[config.mk]
export PLATFORM = asap7
export DESIGN_NAME = fetch_unit
export DESIGN_NICKNAME = d
export VERILOG_FILES = /design/src/rtl/fetch_unit.sv
export SDC_FILE = /design/constraint.sdc
export NUM_CORES = 1
export LEC_CHECK = 0
export BUFFER_PORTS_ARGS = -buffer_cell BUFx4_ASAP7_75t_R
export CAP_MARGIN = 40
export CELL_PAD_IN_SITES_DETAIL_PLACEMENT = 0
export CELL_PAD_IN_SITES_GLOBAL_PLACEMENT = 2
export CORE_MARGIN = 1
export CORE_UTILIZATION = 39
export CORNER = WC
export CTS_CLUSTER_SIZE = 40
export DETAILED_ROUTE_END_ITERATION = 7
export GPL_TIMING_DRIVEN = 1
export HOLD_SLACK_MARGIN = 3.0
export PLACE_DENSITY_LB_ADDON = 0.1
export SLEW_MARGIN = 15
export SYNTH_ARGS = -nofsm -noshare
export SYNTH_HDL_FRONTEND = slang
export SYNTH_SLANG_ARGS = --single-unit
[constraint.sdc]
# times in ps, capacitances in fF
create_clock -name clock -period 1210 [get_ports clock]
set_input_delay 0 -clock clock [delete_from_list [all_inputs] [get_ports clock]]
set_output_delay 0 -clock clock [all_outputs]
set_load 1 [all_outputs]
[src/rtl/fetch_unit.sv]
`default_nettype none
// ============================================================================
// Module   : fetch_unit
// Purpose  : PC owner and 2-entry fetch buffer feeding decode over valid/ready.
// Revision : 1.0 - initial release
// ============================================================================
module fetch_unit #(
  parameter int          Nloc     = 64,
  parameter int          Dbits    = 32,
  parameter logic [31:0] RESET_PC = 32'h0040_0000
) (
  input  logic                    clock,
  input  logic                    reset,
  output logic [$clog2(Nloc)-1:0] imem_addr,
  input  logic [Dbits-1:0]        imem_instr,
  input  logic                    redirect,
  input  logic [Dbits-1:0]        redirect_pc,
  output logic                    out_valid,
  input  logic                    out_ready,
  output logic [Dbits-1:0]        out_instr,
  output logic [Dbits-1:0]        out_pc,
  output logic [Dbits-1:0]        out_pc_plus4
);

  localparam int c_AW = $clog2(Nloc);

  logic [Dbits-1:0] r_fetch_pc;
  logic [Dbits-1:0] r_instr [2];
  logic [Dbits-1:0] r_pc    [2];
  logic             r_rd_ptr;
  logic             r_wr_ptr;
  logic [1:0]       r_count;

  logic             w_pop;
  logic             w_push;
  logic [Dbits-1:0] w_redirect_target;

  assign imem_addr         = r_fetch_pc[c_AW+1:2];
  assign out_valid         = (r_count != 2'd0);
  assign w_pop             = out_valid & out_ready;
  // A full buffer may only accept a new word when the head leaves this cycle.
  assign w_push            = ~redirect & ((r_count < 2'd2) | w_pop);
  assign w_redirect_target = redirect_pc & ~Dbits'(3);

  assign out_instr    = r_instr[r_rd_ptr];
  assign out_pc       = r_pc[r_rd_ptr];
  assign out_pc_plus4 = r_pc[r_rd_ptr] + Dbits'(4);

  always_ff @(posedge clock) begin
    if (reset) begin
      r_fetch_pc <= Dbits'(RESET_PC);
      r_rd_ptr   <= 1'b0;
      r_wr_ptr   <= 1'b0;
      r_count    <= 2'd0;
      for (int i = 0; i < 2; i++) begin
        r_instr[i] <= '0;
        r_pc[i]    <= '0;
      end
    end else if (redirect) begin
      // Flush; any concurrent pop is simply absorbed by the flush.
      r_fetch_pc <= w_redirect_target;
      r_rd_ptr   <= 1'b0;
      r_wr_ptr   <= 1'b0;
      r_count    <= 2'd0;
    end else begin
      if (w_push) begin
        r_instr[r_wr_ptr] <= imem_instr;
        r_pc[r_wr_ptr]    <= r_fetch_pc;
        r_wr_ptr          <= ~r_wr_ptr;
        r_fetch_pc        <= r_fetch_pc + Dbits'(4);
      end
      if (w_pop) begin
        r_rd_ptr <= ~r_rd_ptr;
      end
      r_count <= r_count + {1'b0, w_push} - {1'b0, w_pop};
    end
  end

endmodule
`default_nettype wire
[asap7_excerpts/config.mk]
# From asap7/config.mk (excerpt)
# A value set with ?= is a default, which the design's own settings replace.
export DONT_USE_CELLS          = *x1p*_ASAP7* *xp*_ASAP7*
export DONT_USE_CELLS          += SDF* ICG*
export PLACE_DENSITY ?= 0.60
export MIN_ROUTING_LAYER       ?= M2
export MIN_CLK_ROUTING_LAYER   ?= M4
export MAX_ROUTING_LAYER       ?= M7
[asap7_excerpts/tech.lef]
# From asap7/lef/asap7_tech_1x_201209.lef (excerpt)
LAYER M2
  TYPE ROUTING ;
  DIRECTION HORIZONTAL ;
  WIDTH 0.018 ;
  PITCH 0.045 0.036 ;
END M2
LAYER M3
  TYPE ROUTING ;
  DIRECTION VERTICAL ;
  PITCH 0.036 ;
  WIDTH 0.018 ;
END M3
LAYER M4
  TYPE ROUTING ;
  DIRECTION HORIZONTAL ;
  PITCH 0.048 ;
  WIDTH 0.024 ;
END M4
LAYER M5
  TYPE ROUTING ;
  DIRECTION VERTICAL ;
  PITCH 0.048 ;
  WIDTH 0.024 ;
END M5
LAYER M6
  TYPE ROUTING ;
  DIRECTION HORIZONTAL ;
  PITCH 0.064 ;
  WIDTH 0.032 ;
END M6
LAYER M7
  TYPE ROUTING ;
  DIRECTION VERTICAL ;
  PITCH 0.064 ;
  WIDTH 0.032 ;
  TYPE ROUTING ;
  DIRECTION VERTICAL ;
END M7
# From asap7/lef/asap7sc7p5t_28_R_1x_220121a.lef (excerpt)
SITE asap7sc7p5t
  CLASS CORE ;
  SIZE 0.054 BY 0.270 ;
END asap7sc7p5t
[asap7_excerpts/setRC.tcl]
# From asap7/setRC.tcl (excerpt)
# Resistance in kohm and capacitance in fF, per um of wire. Final timing uses extracted values instead.
set_layer_rc -layer M2 -resistance 4.62311E-02 -capacitance 1.84542E-01
set_layer_rc -layer M3 -resistance 3.63251E-02 -capacitance 1.53955E-01
set_layer_rc -layer M4 -resistance 2.03083E-02 -capacitance 1.89434E-01
set_layer_rc -layer M5 -resistance 1.93005E-02 -capacitance 1.71593E-01
set_layer_rc -layer M6 -resistance 1.18619E-02 -capacitance 1.76146E-01
set_layer_rc -layer M7 -resistance 1.25311E-02 -capacitance 1.47030E-01
set_wire_rc -signal -resistance 3.23151E-02 -capacitance 1.73323E-01
set_wire_rc -clock -resistance 5.13971E-02 -capacitance 1.44549E-01
[asap7_excerpts/cells.lib]
/* An excerpt, not the whole library; the values are those that the flow read. Cells: for some kinds
   of gate, the type with the most total area after synthesis (run 1). Some cells of the worst setup
   path after synthesis (run 1) are included. Delay tables are given for some arcs of that path, cut
   to the rows and columns near its slews and loads. Where several tables fit an arc's edges, the
   slowest sets its delay; tables that set no delay on this path are left out. All files have the
   units and conditions of the first. Other cells, attributes and tables are omitted. */
/* asap7/lib/NLDM/asap7sc7p5t_AO_RVT_SS_nldm_211120.lib.gz */
library (asap7sc7p5t_AO_RVT_SS_nldm_211120) {
  delay_model : table_lookup;
  capacitive_load_unit (1,ff);
  leakage_power_unit : "1pW";
  time_unit : "1ps";
  voltage_unit : "1V";
  nom_temperature : 100;
  nom_voltage : 0.63;
  operating_conditions (PVT_0P63V_100C) {
    process : 1;
    temperature : 100;
    voltage : 0.63;
  }
  cell (AO22x1_ASAP7_75t_R) {
    area : 0.13122;
    leakage_power () {
      value : 1510.12;
    }
    pin (Y) {
      direction : output;
      function : "(A1 * A2) + (B1 * B2)";
    }
    pin (A1) {
      direction : input;
      capacitance : 0.347415;
    }
    pin (A2) {
      direction : input;
      capacitance : 0.380679;
    }
    pin (B1) {
      direction : input;
      capacitance : 0.36981;
    }
    pin (B2) {
      direction : input;
      capacitance : 0.395381;
    }
  }
}
/* asap7/lib/NLDM/asap7sc7p5t_INVBUF_RVT_SS_nldm_220122.lib.gz */
library (asap7sc7p5t_INVBUF_RVT_SS_nldm_211120) {
  lu_table_template (delay_template_7x7_x1) {
    variable_1 : input_net_transition;
    variable_2 : total_output_net_capacitance;
  }
  cell (BUFx2_ASAP7_75t_R) {
    area : 0.0729;
    leakage_power () {
      value : 1885.9;
    }
    pin (Y) {
      direction : output;
      function : "A";
    }
    pin (A) {
      direction : input;
      capacitance : 0.5065;
    }
  }
  cell (BUFx3_ASAP7_75t_R) {
    area : 0.08748;
    pin (Y) {
      direction : output;
      function : "A";
      timing () {
        related_pin : "A";
        timing_sense : positive_unate;
        timing_type : combinational;
        cell_rise (delay_template_7x7_x1) {
          index_1 ("10, 20");
          index_2 ("1.44, 2.88");
          values ( \
            "23.3848, 27.1437", \
            "27.1431, 30.8771" \
          );
        }
      }
    }
    pin (A) {
      direction : input;
      capacitance : 0.587707;
    }
  }
}
/* asap7/lib/NLDM/asap7sc7p5t_OA_RVT_SS_nldm_211120.lib.gz */
library (asap7sc7p5t_OA_RVT_SS_nldm_211120) {
  lu_table_template (delay_template_7x7_x1) {
    variable_1 : input_net_transition;
    variable_2 : total_output_net_capacitance;
  }
  cell (OA211x2_ASAP7_75t_R) {
    area : 0.11664;
    pin (Y) {
      direction : output;
      function : "(A1 * B * C) + (A2 * B * C)";
      timing () {
        related_pin : "A2";
        timing_sense : positive_unate;
        timing_type : combinational;
        cell_rise (delay_template_7x7_x1) {
          index_1 ("10, 20, 40");
          index_2 ("1.44, 2.88");
          values ( \
            "38.6386, 45.1171", \
            "41.541, 48.0157", \
            "47.8231, 54.2805" \
          );
        }
      }
    }
    pin (A1) {
      direction : input;
      capacitance : 0.452518;
    }
    pin (A2) {
      direction : input;
      capacitance : 0.481403;
    }
    pin (B) {
      direction : input;
      capacitance : 0.364942;
    }
    pin (C) {
      direction : input;
      capacitance : 0.375156;
    }
  }
  cell (OA21x2_ASAP7_75t_R) {
    area : 0.10206;
    leakage_power () {
      value : 2495.68;
    }
    pin (Y) {
      direction : output;
      function : "(A1 * B) + (A2 * B)";
    }
    pin (A1) {
      direction : input;
      capacitance : 0.513005;
    }
    pin (A2) {
      direction : input;
      capacitance : 0.542924;
    }
    pin (B) {
      direction : input;
      capacitance : 0.531608;
    }
  }
}
/* asap7/lib/NLDM/asap7sc7p5t_SEQ_RVT_SS_nldm_220123.lib */
library (asap7sc7p5t_SEQ_RVT_SS_nldm_220123) {
  lu_table_template (delay_template_7x7) {
    variable_1 : input_net_transition;
    variable_2 : total_output_net_capacitance;
  }
  cell (DFFHQNx1_ASAP7_75t_R) {
    area : 0.2916;
    leakage_power () {
      value : 3148.24;
    }
    pin (QN) {
      direction : output;
      function : "IQN";
      timing () {
        related_pin : "CLK";
        timing_sense : non_unate;
        timing_type : rising_edge;
        cell_fall (delay_template_7x7) {
          index_1 ("5, 10");
          index_2 ("0.72, 1.44");
          values ( \
            "68.9433, 77.2515", \
            "70.7562, 79.0601" \
          );
        }
      }
    }
    pin (CLK) {
      direction : input;
      capacitance : 0.446638;
    }
    pin (D) {
      direction : input;
      capacitance : 0.524726;
    }
    ff (IQN,IQNN) {
      clocked_on : "CLK";
      next_state : "!D";
    }
  }
}
/* asap7/lib/NLDM/asap7sc7p5t_SIMPLE_RVT_SS_nldm_211120.lib.gz */
library (asap7sc7p5t_SIMPLE_RVT_SS_nldm_211120) {
  lu_table_template (delay_template_7x7_x1) {
    variable_1 : input_net_transition;
    variable_2 : total_output_net_capacitance;
  }
  cell (OR3x1_ASAP7_75t_R) {
    area : 0.08748;
    leakage_power () {
      value : 1201.74;
    }
    pin (Y) {
      direction : output;
      function : "(A) + (B) + (C)";
    }
    pin (A) {
      direction : input;
      capacitance : 0.549179;
    }
    pin (B) {
      direction : input;
      capacitance : 0.510903;
    }
    pin (C) {
      direction : input;
      capacitance : 0.511424;
    }
  }
  cell (OR4x1_ASAP7_75t_R) {
    area : 0.10206;
    pin (Y) {
      direction : output;
      function : "(A) + (B) + (C) + (D)";
      timing () {
        related_pin : "B";
        timing_sense : positive_unate;
        timing_type : combinational;
        cell_fall (delay_template_7x7_x1) {
          index_1 ("20, 40");
          index_2 ("2.88, 5.76");
          values ( \
            "72.6589, 89.3761", \
            "76.6712, 93.4106" \
          );
        }
      }
    }
    pin (A) {
      direction : input;
      capacitance : 0.553988;
    }
    pin (B) {
      direction : input;
      capacitance : 0.50988;
    }
    pin (C) {
      direction : input;
      capacitance : 0.505853;
    }
    pin (D) {
      direction : input;
      capacitance : 0.524946;
    }
  }
  cell (OR5x1_ASAP7_75t_R) {
    area : 0.11664;
    pin (Y) {
      direction : output;
      function : "(A) + (B) + (C) + (D) + (E)";
      timing () {
        related_pin : "E";
        timing_sense : positive_unate;
        timing_type : combinational;
        cell_fall (delay_template_7x7_x1) {
          index_1 ("40, 80");
          index_2 ("0.72, 1.44, 2.88");
          values ( \
            "76.7967, 83.8743, 95.0801", \
            "81.9727, 89.0235, 100.183" \
          );
        }
      }
    }
    pin (A) {
      direction : input;
      capacitance : 0.483058;
    }
    pin (B) {
      direction : input;
      capacitance : 0.434739;
    }
    pin (C) {
      direction : input;
      capacitance : 0.433194;
    }
    pin (D) {
      direction : input;
      capacitance : 0.434474;
    }
    pin (E) {
      direction : input;
      capacitance : 0.47167;
    }
  }
  cell (XOR2x2_ASAP7_75t_R) {
    area : 0.16038;
    pin (Y) {
      direction : output;
      function : "(A * !B) + (!A * B)";
      timing () {
        related_pin : "B";
        timing_sense : negative_unate;
        timing_type : combinational;
        when : "A";
        cell_rise (delay_template_7x7_x1) {
          index_1 ("20, 40");
          index_2 ("1.44, 2.88");
          values ( \
            "53.2917, 59.2748", \
            "59.9333, 65.8999" \
          );
        }
      }
    }
    pin (A) {
      direction : input;
      capacitance : 0.847255;
    }
    pin (B) {
      direction : input;
      capacitance : 0.901156;
    }
  }
}
# After elaboration in Yosys (flattened, before gate mapping)
# Memories as Yosys holds them, arrays and structs flattened. A register that Yosys moved wholly into a read port is not among the register bits.
# Index checks and enable logic that the tools add are counted.
[op_classes]
n_mul = 0
n_eq_ne = 0
n_lt_le_gt_ge = 1
addsub = 4
mux = 18
div_mod_pow = 0
reduce_logical = 5
n_bitwise = 6
shifts = 0
[ops]
columns = ["op", "count"]
rows = [
  ["$mux 32", 4],
  ["$add 32x3->32 const B", 2],
  ["$reduce_or 32->1", 2],
  ["$mux 1", 14],
  ["$reduce_bool 2->1", 2],
  ["$not 1->1", 3],
  ["$add 2x1->2", 1],
  ["$and 1x1->1", 2],
  ["$lt 2x2->1 const B", 1],
  ["$reduce_or 2->1", 1],
  ["$sub 2x1->2", 1],
  ["$or 1x1->1", 1],
]
[totals]
ram_bits = 128
mem_bits_ro = 0
register_bits = 36
in_bits = 68
out_inout_bits = 103
n_memories = 2
latchBits = 0
[mem_list]
columns = ["name", "words", "width", "rd", "rd_clocked_by_memory_dff", "wr", "line_no", "text"]
rows = [
  ["r_instr", 2, 32, 1, 1, 2, "28", "logic [Dbits-1:0] r_instr [2];"],
  ["r_pc", 2, 32, 1, 1, 2, "29", "logic [Dbits-1:0] r_pc [2];"],
]

# Depth between registers and ports, before layout
# Gate-level depths: netlist (run 1).
[depth]
depth_word = 10
ltp_mapped = 9
depth_no_buf = 6

# Worst setup path after synthesis (run 1)
# Ideal clock, no wire load.
[synth_timing]
path_kind = "register to register"
from = "register r_fetch_pc[5]"
to = "register r_fetch_pc[24]"
stages_incl_launch_ff = 9
setup_time_ps = 27.3
path_buffers = 2
slack_ps = 658.3
t_arrival_ps = 524.4
period_less_slack_ps = 551.7
path_cell_list = "DFFHQNx1 -> BUFx2 -> OR5x1 -> OR3x1 -> OR4x1 -> OR5x1 -> XOR2x2 -> OA211x2 -> BUFx3"
[synth_between]
elab_chain_cells = 3
[synth_lines]
columns = ["item", "line_no", "text"]
rows = [
  ["start: declaration", "27", "logic [Dbits-1:0] r_fetch_pc;"],
  ["start signal: assignment", "51", "r_fetch_pc <= Dbits'(RESET_PC);"],
  ["start signal: assignment", "61", "r_fetch_pc <= w_redirect_target;"],
  ["start signal: assignment", "70", "r_fetch_pc <= r_fetch_pc + Dbits'(4);"],
  ["$add 32x3->32", "70", ""],
  ["$mux 32", "66", "if (w_push) begin"],
  ["$mux 32", "59", "end else if (redirect) begin"],
]
# No other way between the ends. The select of a mux whose other input is x is not followed.
# A chain may end at the register's enable or synchronous reset.

# Use of the excerpt's cells after synthesis (run 1)
[synth_cells_by_type]
columns = ["cell_type", "count", "total_area_um2"]
rows = [
  ["DFFHQNx1", 159, 46.364],
  ["OA21x2", 89, 9.083],
  ["BUFx2", 98, 7.144],
  ["OR3x1", 70, 6.124],
  ["AO22x1", 42, 5.511],
  ["OR4x1", 20, 2.041],
  ["OR5x1", 9, 1.050],
  ["XOR2x2", 5, 0.802],
  ["OA211x2", 6, 0.700],
  ["BUFx3", 1, 0.087],
  ["types not in the excerpt (16)", 432, 39.483],
  ["total", 931, 118.390],
]

# Slew, load and delay along the worst setup path after synthesis (run 1)
# Ideal clock, no wire load.
[synth_launch]
path_kind = "register to register"
launch_clock_arrival_ps = 0.0
[synth_arcs]
columns = ["cell_type", "arc", "edges", "input_slew_ps", "load_cap_fF", "arc_delay_ps"]
rows = [
  ["DFFHQNx1", "CLK -> QN", "rise -> fall", 0.0, 0.51, 64.7],
  ["BUFx2", "A -> Y", "fall -> fall", 27.8, 4.74, 45.4],
  ["OR5x1", "D -> Y", "fall -> fall", 30.8, 2.60, 90.5],
  ["OR3x1", "B -> Y", "fall -> fall", 46.2, 1.52, 57.2],
  ["OR4x1", "B -> Y", "fall -> fall", 28.1, 3.09, 75.5],
  ["OR5x1", "E -> Y", "fall -> fall", 46.4, 0.89, 79.3],
  ["XOR2x2", "B -> Y", "fall -> rise", 28.5, 0.48, 52.1],
  ["OA211x2", "A2 -> Y", "rise -> rise", 14.5, 0.59, 36.1],
  ["BUFx3", "A -> Y", "rise -> rise", 16.8, 0.52, 23.6],
]
[synth_capture]
t_arrival_ps = 524.4
required_ps = 1182.7
slack_ps = 658.3

==> results.yml, run 1 <==
critical_path:
  cp.required_ps: 1210
  critPathMaxFanout: 39
  crit_type: "reg2out"
  crit_path_max_incr_delay_ps: 161
  end_kind: "primary output"
  slowest_stage: "DFFHQNx3"
  reg2reg_slack_ps: 575
  crit_path_cell_trace: "INVx2 > BUFx2 > AO21x1 > OR5x1 > OR4x1 > NOR2x1 > XNOR2x2 > BUFx4"
  crit_arrival_ps: 851
  startpoint_type: "register"
flow_run:
  maxCapViolCount: 0
pwr:
  power_uw: 308.5
  p_leak_nw: 2239
  vdd_drop_max_mv: 0.8030
  powerDensity_nw_per_um2: 1952
clocking:
  clock_latency_ps: 124
  cts_buffers: 17
  cts_tree: "done"
  cts_root_buf: "BUFx4"
  clockBufferDepth: 2
  cts_sinks: 159
  path_clk_slew_ps: 24
  cts_max_level: 4
route:
  final_antenna_net_count: 0
  drc: 0
  finalWirelength_microns: 2660
  via_count: 9218
  avgRoutedWirePerCell_microns: 1.846
  drt_pass1_iterations: 4
  drtIter0Drc: 163
  viasPerCell: 6.397
timing:
  tightest_slew_ps: 257.2
  period_needed_ps: 851.3
  relSlewSlack: 0.1963
  finalMaxSlewViolations: 0
  finalSetupTns_ps: 0
  finalSetupViolCount: 0
  finalHoldViolCount: 0
  grt_setup_unrepaired: "no"
  timing.fmax_mhz: 1175
  holdWs_ps: 10.01
  skew_ps: 7.492
  timing.final.crit_share: 0.7036
floorplan:
  io_pins: 171
  die_w_microns: 19.42
  design.core.area_sq_um: 300.5
  dieArea_sq_um: 377.3
  dieHeight_microns: 19.42
  start_util: 0.3940
  rows: 64
grt:
  grt-ovfl-total: 0
  track_usage: 0.08626
  grt_pass1_vias: 8850
  grt_pass1_wl_microns: 4273
  grt_max_degree: 69
outcome:
  status: "completed"
synthesis:
  synth_seq_cells: 159
  synth_top_area_share: 0.3916
  syn_inst: 931
  netlist_top_cells_area: "DFFHQNx1, OA21x2, BUFx2"
  synth_cell_types: 26
  synth_common_cells: "DFFHQNx1, INVx1, BUFx2"
  ys_warn_count: 1
  syn_area_sq_um: 118.4
  yosysMostFrequentCell: "DFFHQNx1"
  synth-main-ff-cell: "DFFHQNx1"
  async_flop_share: 0
  yosys.area.top_type: "DFFHQNx1"
  ys_seq_area_frac: 0.3916
  syn_area_per_cell_sq_um: 0.1272
finish:
  antennaDiodeCount: 0
  final_net_count: 1368
  final_area_sq_um: 158.1
  area_delta_synth_final_pct: 33.51
  stdcell_count: 1441
  drive_gt1_frac: 0.5217
  fillers: 1668
placement:
  port-buffer-count: 164
  hpwlAfterDp_microns: 1759
  dp.cells: 1138
  placed_area_sq_um: 132.7
  gp_congestion: 0.5203
hold_path:
  hp-class: "in2reg"
==> placed cells by master (no fill, tap or decap), drive strengths merged, types with 6 or more instances in the layout <==
cell,instances
AND2,49
AND3,8
AO21,57
AO22,42
AO32,8
AOI21,15
BUF,470
DFFHQN,159
INV,113
NAND2,46
NOR2,17
OA21,89
OA211,6
OAI21,39
OAI22,30
OR2,18
OR3,70
OR4,20
OR5,9
XNOR2,34
==> flip-flops by register name (all words and copies together), names as in the netlist, named ones only <==
signal      cells
r_fetch_pc     30
r_rd_ptr        1
r_count         2
r_pc           60
r_instr        64
r_wr_ptr        1
==> layer usage <==
layer	GRT usage	wire, microns
M2	0.1957	1126
M4	0.03064	189
M5	0.02461	82
M6	0	0
M7	0	0
M3	0.1694	1261
==> cell families (layout without fill, tap and decap cells) <==
family | count (synthesis) | in the layout | share of synthesized area
buf+inv | 205 | 584 | 0.1002
compound gates | 289 | 289 | 0.2738
flops | 159 | 159 | 0.3916
other cells | 1 | 4 | 0.0003695
simple gates | 238 | 238 | 0.1812
xor+xnor | 39 | 39 | 0.05283
==> timing repair <==
action / 4_1_cts / 5_1_grt
resized for setup: 0 / 0
setup endpoints to repair: 0 / 0
hold endpoints to repair: 128 / 47
hold buffers: 236 / 35
setup buffers: 0 / 0
==> per-stage QoR <==
stage	util	setup slack [ps]
2_1_floorplan	-	658.3
3_3_place_gp	0.4416	490.7
3_5_place_dp	0.4416	485.3
4_1_cts	0.5176	348.4
5_1_grt	0.5261	318.3
6_report	0.5261	358.7
==> worst paths after layout <==
check / startpoint / endpoint / cells past startpoint
worst max-delay path: register / out_pc_plus4[30] / 8
worst min-delay path: reset / r_pc[1][3] / 4
worst max register to register: r_fetch_pc[5] / r_fetch_pc[24] / 7
worst min register to register: r_pc[0][10] / r_pc[0][10] / 1
==> area by class of cell <==
cell class,count,area [sq um],area share
clock buffers,24,4.636,0.02933
clock inverters,8,0.9914,0.006272
inverters,106,4.666,0.02952
multi-input cells,566,60.13,0.3804
flip-flops and latches,159,46.39,0.2935
well taps,128,3.732,0.02361
tie cells,4,0.1750,0.001107
repair buffers,446,37.34,0.2362
==> critical path, delay by kind of cell (launching register included) <==
family	cells	cell delay, ps
XOR/XNOR	1	59
buffers and inverters	3	230
flip-flops	1	161
AO/OA/AOI/OAI	1	61
AND/OR/NAND/NOR	3	199
==> power by group <==
group          leakage [nW]  total (mW)  switching (mW)  internal, mW
logic                  1710      0.0581          0.0207        0.0357
clock network           108       0.114          0.0489        0.0646
registers               423       0.137         0.00605         0.130
(Power assumes the default switching activity.)
==> run 2: changes to the inputs <==
Settings changed: CORE_UTILIZATION 39 to 33.
Clock period 1210 ps to 740 ps, I/O delays scaled along.
==> run 2 against run 1 <==
Combinational power up 63%. Sequential share of layout area down 0.15 points. First-iteration DRC count up 15%. Die area up 16%. Register-to-register slack worse by 460 ps. Clock skew up 2.5 ps. Clock power up 56%. Via count up 3.0%. Critical path depth unchanged.
==> results.yml, run 2 (synthesis results as in run 1) <==
timing:
  finalSetupViolCount: 0
  finalSetupTns_ps: 0
  timing.fmax_mhz: 1401
  finalHoldViolCount: 0
  period_needed_ps: 714.0
  relSlewSlack: 0.2730
  tightest_slew_ps: 232.6
  holdWs_ps: 6.273
  grt_setup_unrepaired: "no"
  timing.final.crit_share: 0.9648
  skew_ps: 9.993
  finalMaxSlewViolations: 0
critical_path:
  path_buf_inv: 2
  crit_path_max_incr_delay_ps: 130
  startpoint_type: "register"
  slowest_stage: "DFFHQNx3"
  crit_top_cell: "OR4x1"
  crit_type: "reg2out"
  crit_path_cell_trace: "BUFx6f > OR4x1 > OA21x2 > OR5x1 > OR4x1 > OR3x1 > XNOR2x2 > BUFx4"
  crit_arrival_ps: 714
  cp.required_ps: 740
  critPathMaxFanout: 6
  crit_family: "simple AND/OR/NAND/NOR gates"
  end_kind: "primary output"
placement:
  placed_area_sq_um: 133.5
  hpwlAfterDp_microns: 1960
  port-buffer-count: 164
  gp_congestion: 0.5371
finish:
  post-route-util: 0.4511
  drive_gt1_frac: 0.5239
  antennaDiodeCount: 0
  area_delta_synth_final_pct: 34.17
  final_area_sq_um: 158.8
  largest_register_ffs: 64
  layout_commonest_cell: "BUFx2"
  regMostFlops: "r_instr"
  reg.largest.list: "r_instr x64, r_pc x60, r_fetch_pc x30"
  final_cell_mix: "BUFx2, BUFx4, DFFHQNx1"
  final_net_count: 1374
grt:
  grt-ovfl-total: 0
  track_usage: 0.08179
  grt_pass1_wl_microns: 4550
  grt_max_degree: 61
  grt_pass1_vias: 8989
pwr:
  vdd_drop_max_mv: 1.238
  powerDensity_nw_per_um2: 3119
  power_uw: 495.4
  p_leak_nw: 2258
route:
  drt_pass1_iterations: 4
  via_count: 9499
  drc: 0
  avgRoutedWirePerCell_microns: 2.023
  final_antenna_net_count: 0
  viasPerCell: 6.520
  finalWirelength_microns: 2948
  drtIter0Drc: 187
floorplan:
  design.core.area_sq_um: 352.1
  dieHeight_microns: 20.94
  io_pins: 171
  rows: 69
  start_util: 0.3362
  die_w_microns: 20.94
  dieArea_sq_um: 438.5
flow_run:
  maxCapViolCount: 0
clocking:
  clockBufferDepth: 2
  cts_sinks: 159
  cts_max_level: 4
  path_clk_slew_ps: 26
  clock_latency_ps: 129
  cts_buffers: 17
  cts_root_buf: "BUFx4"
  cts_tree: "done"
hold_path:
  hp-class: "in2reg"
outcome:
  status: "completed"
run 2: cell count changes in the layout (fill, tap and decap cells not counted):
cell    before  now
INVx6        1    2
INVx5        4    3
BUFx4f       3    4
BUFx3        0    2
BUFx2      282  280
BUFx24       1    0
BUFx5        1    2
INVx3        2    3
BUFx6f       0    4
run 2: layer usage:
| layer | up-vias | GRT usage | routed length [microns] |
|---|---|---|---|
| M6 | 0 | 0 | 0 |
| M7 | - | 0 | 0 |
| M4 | 109 | 0.02601 | 171 |
| M3 | 375 | 0.1623 | 1413 |
| M2 | 5135 | 0.1880 | 1263 |
| M1 | 3880 | - | - |
| M5 | 0 | 0.02226 | 99 |
run 2: repair_timing:
item / CTS / global route
hold buffers: 239 / 28
pin swaps: 2 / 3
endpoints found under the setup margin: 2 / 1
hold endpoints to repair: 128 / 46
gates resized for setup: 1 / 5
setup buffers: 2 / 4
run 2: final cells by class:
type	instances	area, sq um
Inverter	106	4.666
Timing Repair Buffer	452	38.19
Clock buffer	23	4.199
Sequential cell	159	46.39
Tie cell	4	0.1750
Tap cell	138	4.024
Multi-Input combinational cell	566	60.13
Clock inverter	9	1.079
Fill cell	1964	193.3
run 2: metrics by stage:
step	std cells	setup slack, ps
finish	1457	26.02
global route	1457	0.7847
CTS	1425	6.176
detailed placement	1152	106.7
global placement	1152	107.7
floorplan	934	188.3
run 2: worst paths after layout:
path,startpoint,to,slack [ps],cells after the start
hold reg to reg,r_pc[0][13],r_pc[0][13],77,1
setup reg to reg,r_fetch_pc[5],r_fetch_pc[24],118,6
hold / removal,reset,r_pc[1][2],6,4
setup / recovery,register,out_pc_plus4[31],26,8
run 2: worst reg2reg max path, stage by stage, from the launching register on:
cell and delay, ps:
DFFHQNx1 116, OR5x1 106, OR3x1 101, OR4x1 101, OR5x1 82, XOR2x2 53
OA211x2 36
run 2: power by group:
group          switching [mW]  total, mW  internal [mW]
clock                  0.0817      0.178         0.0958
sequential            0.00960      0.223          0.213
combinational          0.0345     0.0947         0.0585
==> run 3: changes to the inputs <==
Settings changed: CORE_ASPECT_RATIO from default to 0.9, CORE_UTILIZATION 33 to 36.
Clock period 740 ps to 695 ps, I/O delays scaled along.
==> run 3 against run 2 <==
The run now ends with negative setup slack unresolved. Clock power is 3% higher. First-iteration DRC count shrank 19%. Core utilization grew 4.0 points. Clock skew shrank 0.39 ps. Global-route usage grew 0.34 points. Die area down 7.5%. Total power increased by 5.2%. Combinational power up 7%. Sequential power rose by 6%. Setup slack lost 27 ps. Wire length down 2.1%. Largest cell class unchanged.
==> results.yml, run 3 (synthesis results as in run 1) <==
critical_path:
  end_kind: "primary output"
  path_buf_inv: 3
  crit_type: "reg2out"
  critPathMaxFanout: 8
  startpoint_type: "register"
  rr_startpoint: "r_fetch_pc[3]"
  crit_path_max_incr_delay_ps: 117
  crit_arrival_ps: 696
  slowest_stage: "DFFHQNx3"
  cp.required_ps: 695
  crit_family: "simple AND/OR/NAND/NOR gates"
  crit_path_cell_trace: "BUFx12f > BUFx12f > OR4x1 > OA21x2 > OR5x1 > OR4x1 > OR3x1 > XNOR2x2 > BUFx6f"
route:
  finalWirelength_microns: 2886
  drt_pass1_iterations: 4
  drc: 0
  via_count: 9484
  avgRoutedWirePerCell_microns: 1.988
  viasPerCell: 6.532
  final_antenna_net_count: 0
  drtIter0Drc: 152
floorplan:
  dieHeight_microns: 19.20
  dieArea_sq_um: 405.5
  design.core.area_sq_um: 324.2
  die_w_microns: 21.12
  io_pins: 171
  rows: 63
  start_util: 0.3651
grt:
  grt_pass1_wl_microns: 4483
  top_usage_layer: "M2"
  grt-ovfl-total: 0
  grtUsagem4: 0.02651
  grt_pass1_vias: 8998
  track_usage: 0.08515
  use_m3: 0.1653
  grt_max_degree: 44
  use_m2: 0.2014
pwr:
  powerDensity_nw_per_um2: 3277
  netSwitchingFraction: 0.2545
  p_leak_nw: 2283
  vdd_drop_max_mv: 1.566
  combPwrFrac: 0.194
  seq_power_share: 0.455
  p_sw_uw: 132.7
  p_int_uw: 386.4
  clkPwrFrac: 0.350
finish:
  layout_commonest_cell: "BUFx2"
  drive_gt1_frac: 0.5271
  area_delta_synth_final_pct: 34.40
  post-route-util: 0.4907
  reg.largest.list: "r_instr x64, r_pc x60, r_fetch_pc x30"
  antennaDiodeCount: 0
  largest_register_ffs: 64
  fillers: 1780
  final_cell_mix: "BUFx2, BUFx4, DFFHQNx1"
  final_net_count: 1381
  regMostFlops: "r_instr"
timing:
  timing.fmax_mhz: 1438
  tightest_slew_ps: 242.0
  period_needed_ps: 695.6
  finalSetupViolCount: 1
  finalMaxSlewViolations: 0
  grt_setup_unrepaired: "yes"
  holdWs_ps: 7.155
  relSlewSlack: 0.2438
  finalHoldViolCount: 0
  skew_ps: 9.606
  timing.final.crit_share: 1.001
  layout_setup_ws_ps: -0.6156
clocking:
  cts_sinks: 159
  clock_latency_ps: 126
  cts_tree: "done"
  clockBufferDepth: 2
  cts_root_buf: "BUFx4"
  cts_max_level: 4
  cts_buffers: 17
  path_clk_slew_ps: 26
outcome:
  violations: "negative setup slack"
  status: "complete, but fails checks"
hold_path:
  hp-class: "in2reg"
  min_from: "reset"
placement:
  gp_congestion: 0.5389
  port-buffer-count: 164
  hpwlAfterDp_microns: 1911
  place_ws_ps: 76.68
flow_run:
  maxCapViolCount: 0
run 3: changes by cell type in the layout (fill, tap and decap cells not counted), sizes merged:
cell     before  now
INV         114  116
BUF         475  481
CKINVDC       1    0
run 3: metal layers:
layer  routed length, microns  share of wire  up-vias
M2                       1253           0.43     5109
M5                         97          0.034        0
M3                       1337           0.46      381
M7                          0              0        -
M4                        198          0.069      100
M6                          0              0        0
M1                          -              -     3894
run 3: stage by stage:
stage / TNS, ps / cells / power, mW / cell area (sq um)
finish: -0.6156 / 1452 / 0.5214 / 159.1
global route: -147.4 / 1452 / 0.5373 / 159.1
CTS: -55.47 / 1419 / 0.5227 / 156.3
detailed placement: 0 / 1143 / 0.3253 / 133.3
global placement: 0 / 1143 / 0.3253 / 133.3
floorplan: 0 / 934 / 0.2975 / 118.5
run 3: worst reg2reg max path, delay by kind of cell (launching register included):
| family | cells | stage delay [ps] |
|---|---|---|
| AND/OR/NAND/NOR | 4 | 258 |
| buffers and inverters | 3 | 114 |
| AO/OA/AOI/OAI | 1 | 36 |
| flip-flops | 1 | 118 |
| XOR/XNOR | 1 | 44 |
run 3: what timing repair did:
item / CTS / global route
setup buffers: 5 / 6
gates cloned: 0 / 1
resized for setup: 10 / 6
pin swaps: 6 / 11
hold buffers: 239 / 26
setup endpoints to repair: 12 / 15
hold endpoints to repair: 128 / 46
run 3: power by group through the flow:
stage	sequential (mW)	combinational [mW]	clock [mW]
floorplan	0.241	0.0569	0
global placement	0.245	0.0804	0
detailed placement	0.245	0.0805	0
CTS	0.238	0.0993	0.186
global route	0.238	0.107	0.192
finish	0.237	0.101	0.183
run 3: cell type report:
| cell class | instances | area (sq um) | area share |
|---|---|---|---|
| Clock buffer | 22 | 3.951 | 0.02483 |
| Sequential cell | 159 | 46.39 | 0.2916 |
| Inverter | 106 | 4.709 | 0.02960 |
| Clock inverter | 10 | 0.9623 | 0.006048 |
| Timing Repair Buffer | 459 | 39.10 | 0.2458 |
| Tap cell | 126 | 3.674 | 0.02309 |
| Multi-Input combinational cell | 566 | 60.14 | 0.3780 |
| Tie cell | 4 | 0.1750 | 0.001100 |
run 3: final timing paths:
check,slack (ps),to,cells past startpoint
worst max-delay path,-0.6,out_pc_plus4[31],9
worst min-delay path,7,r_pc[1][7],4
worst max register to register,106,r_fetch_pc[31],9
worst min register to register,77,r_pc[0][31],1
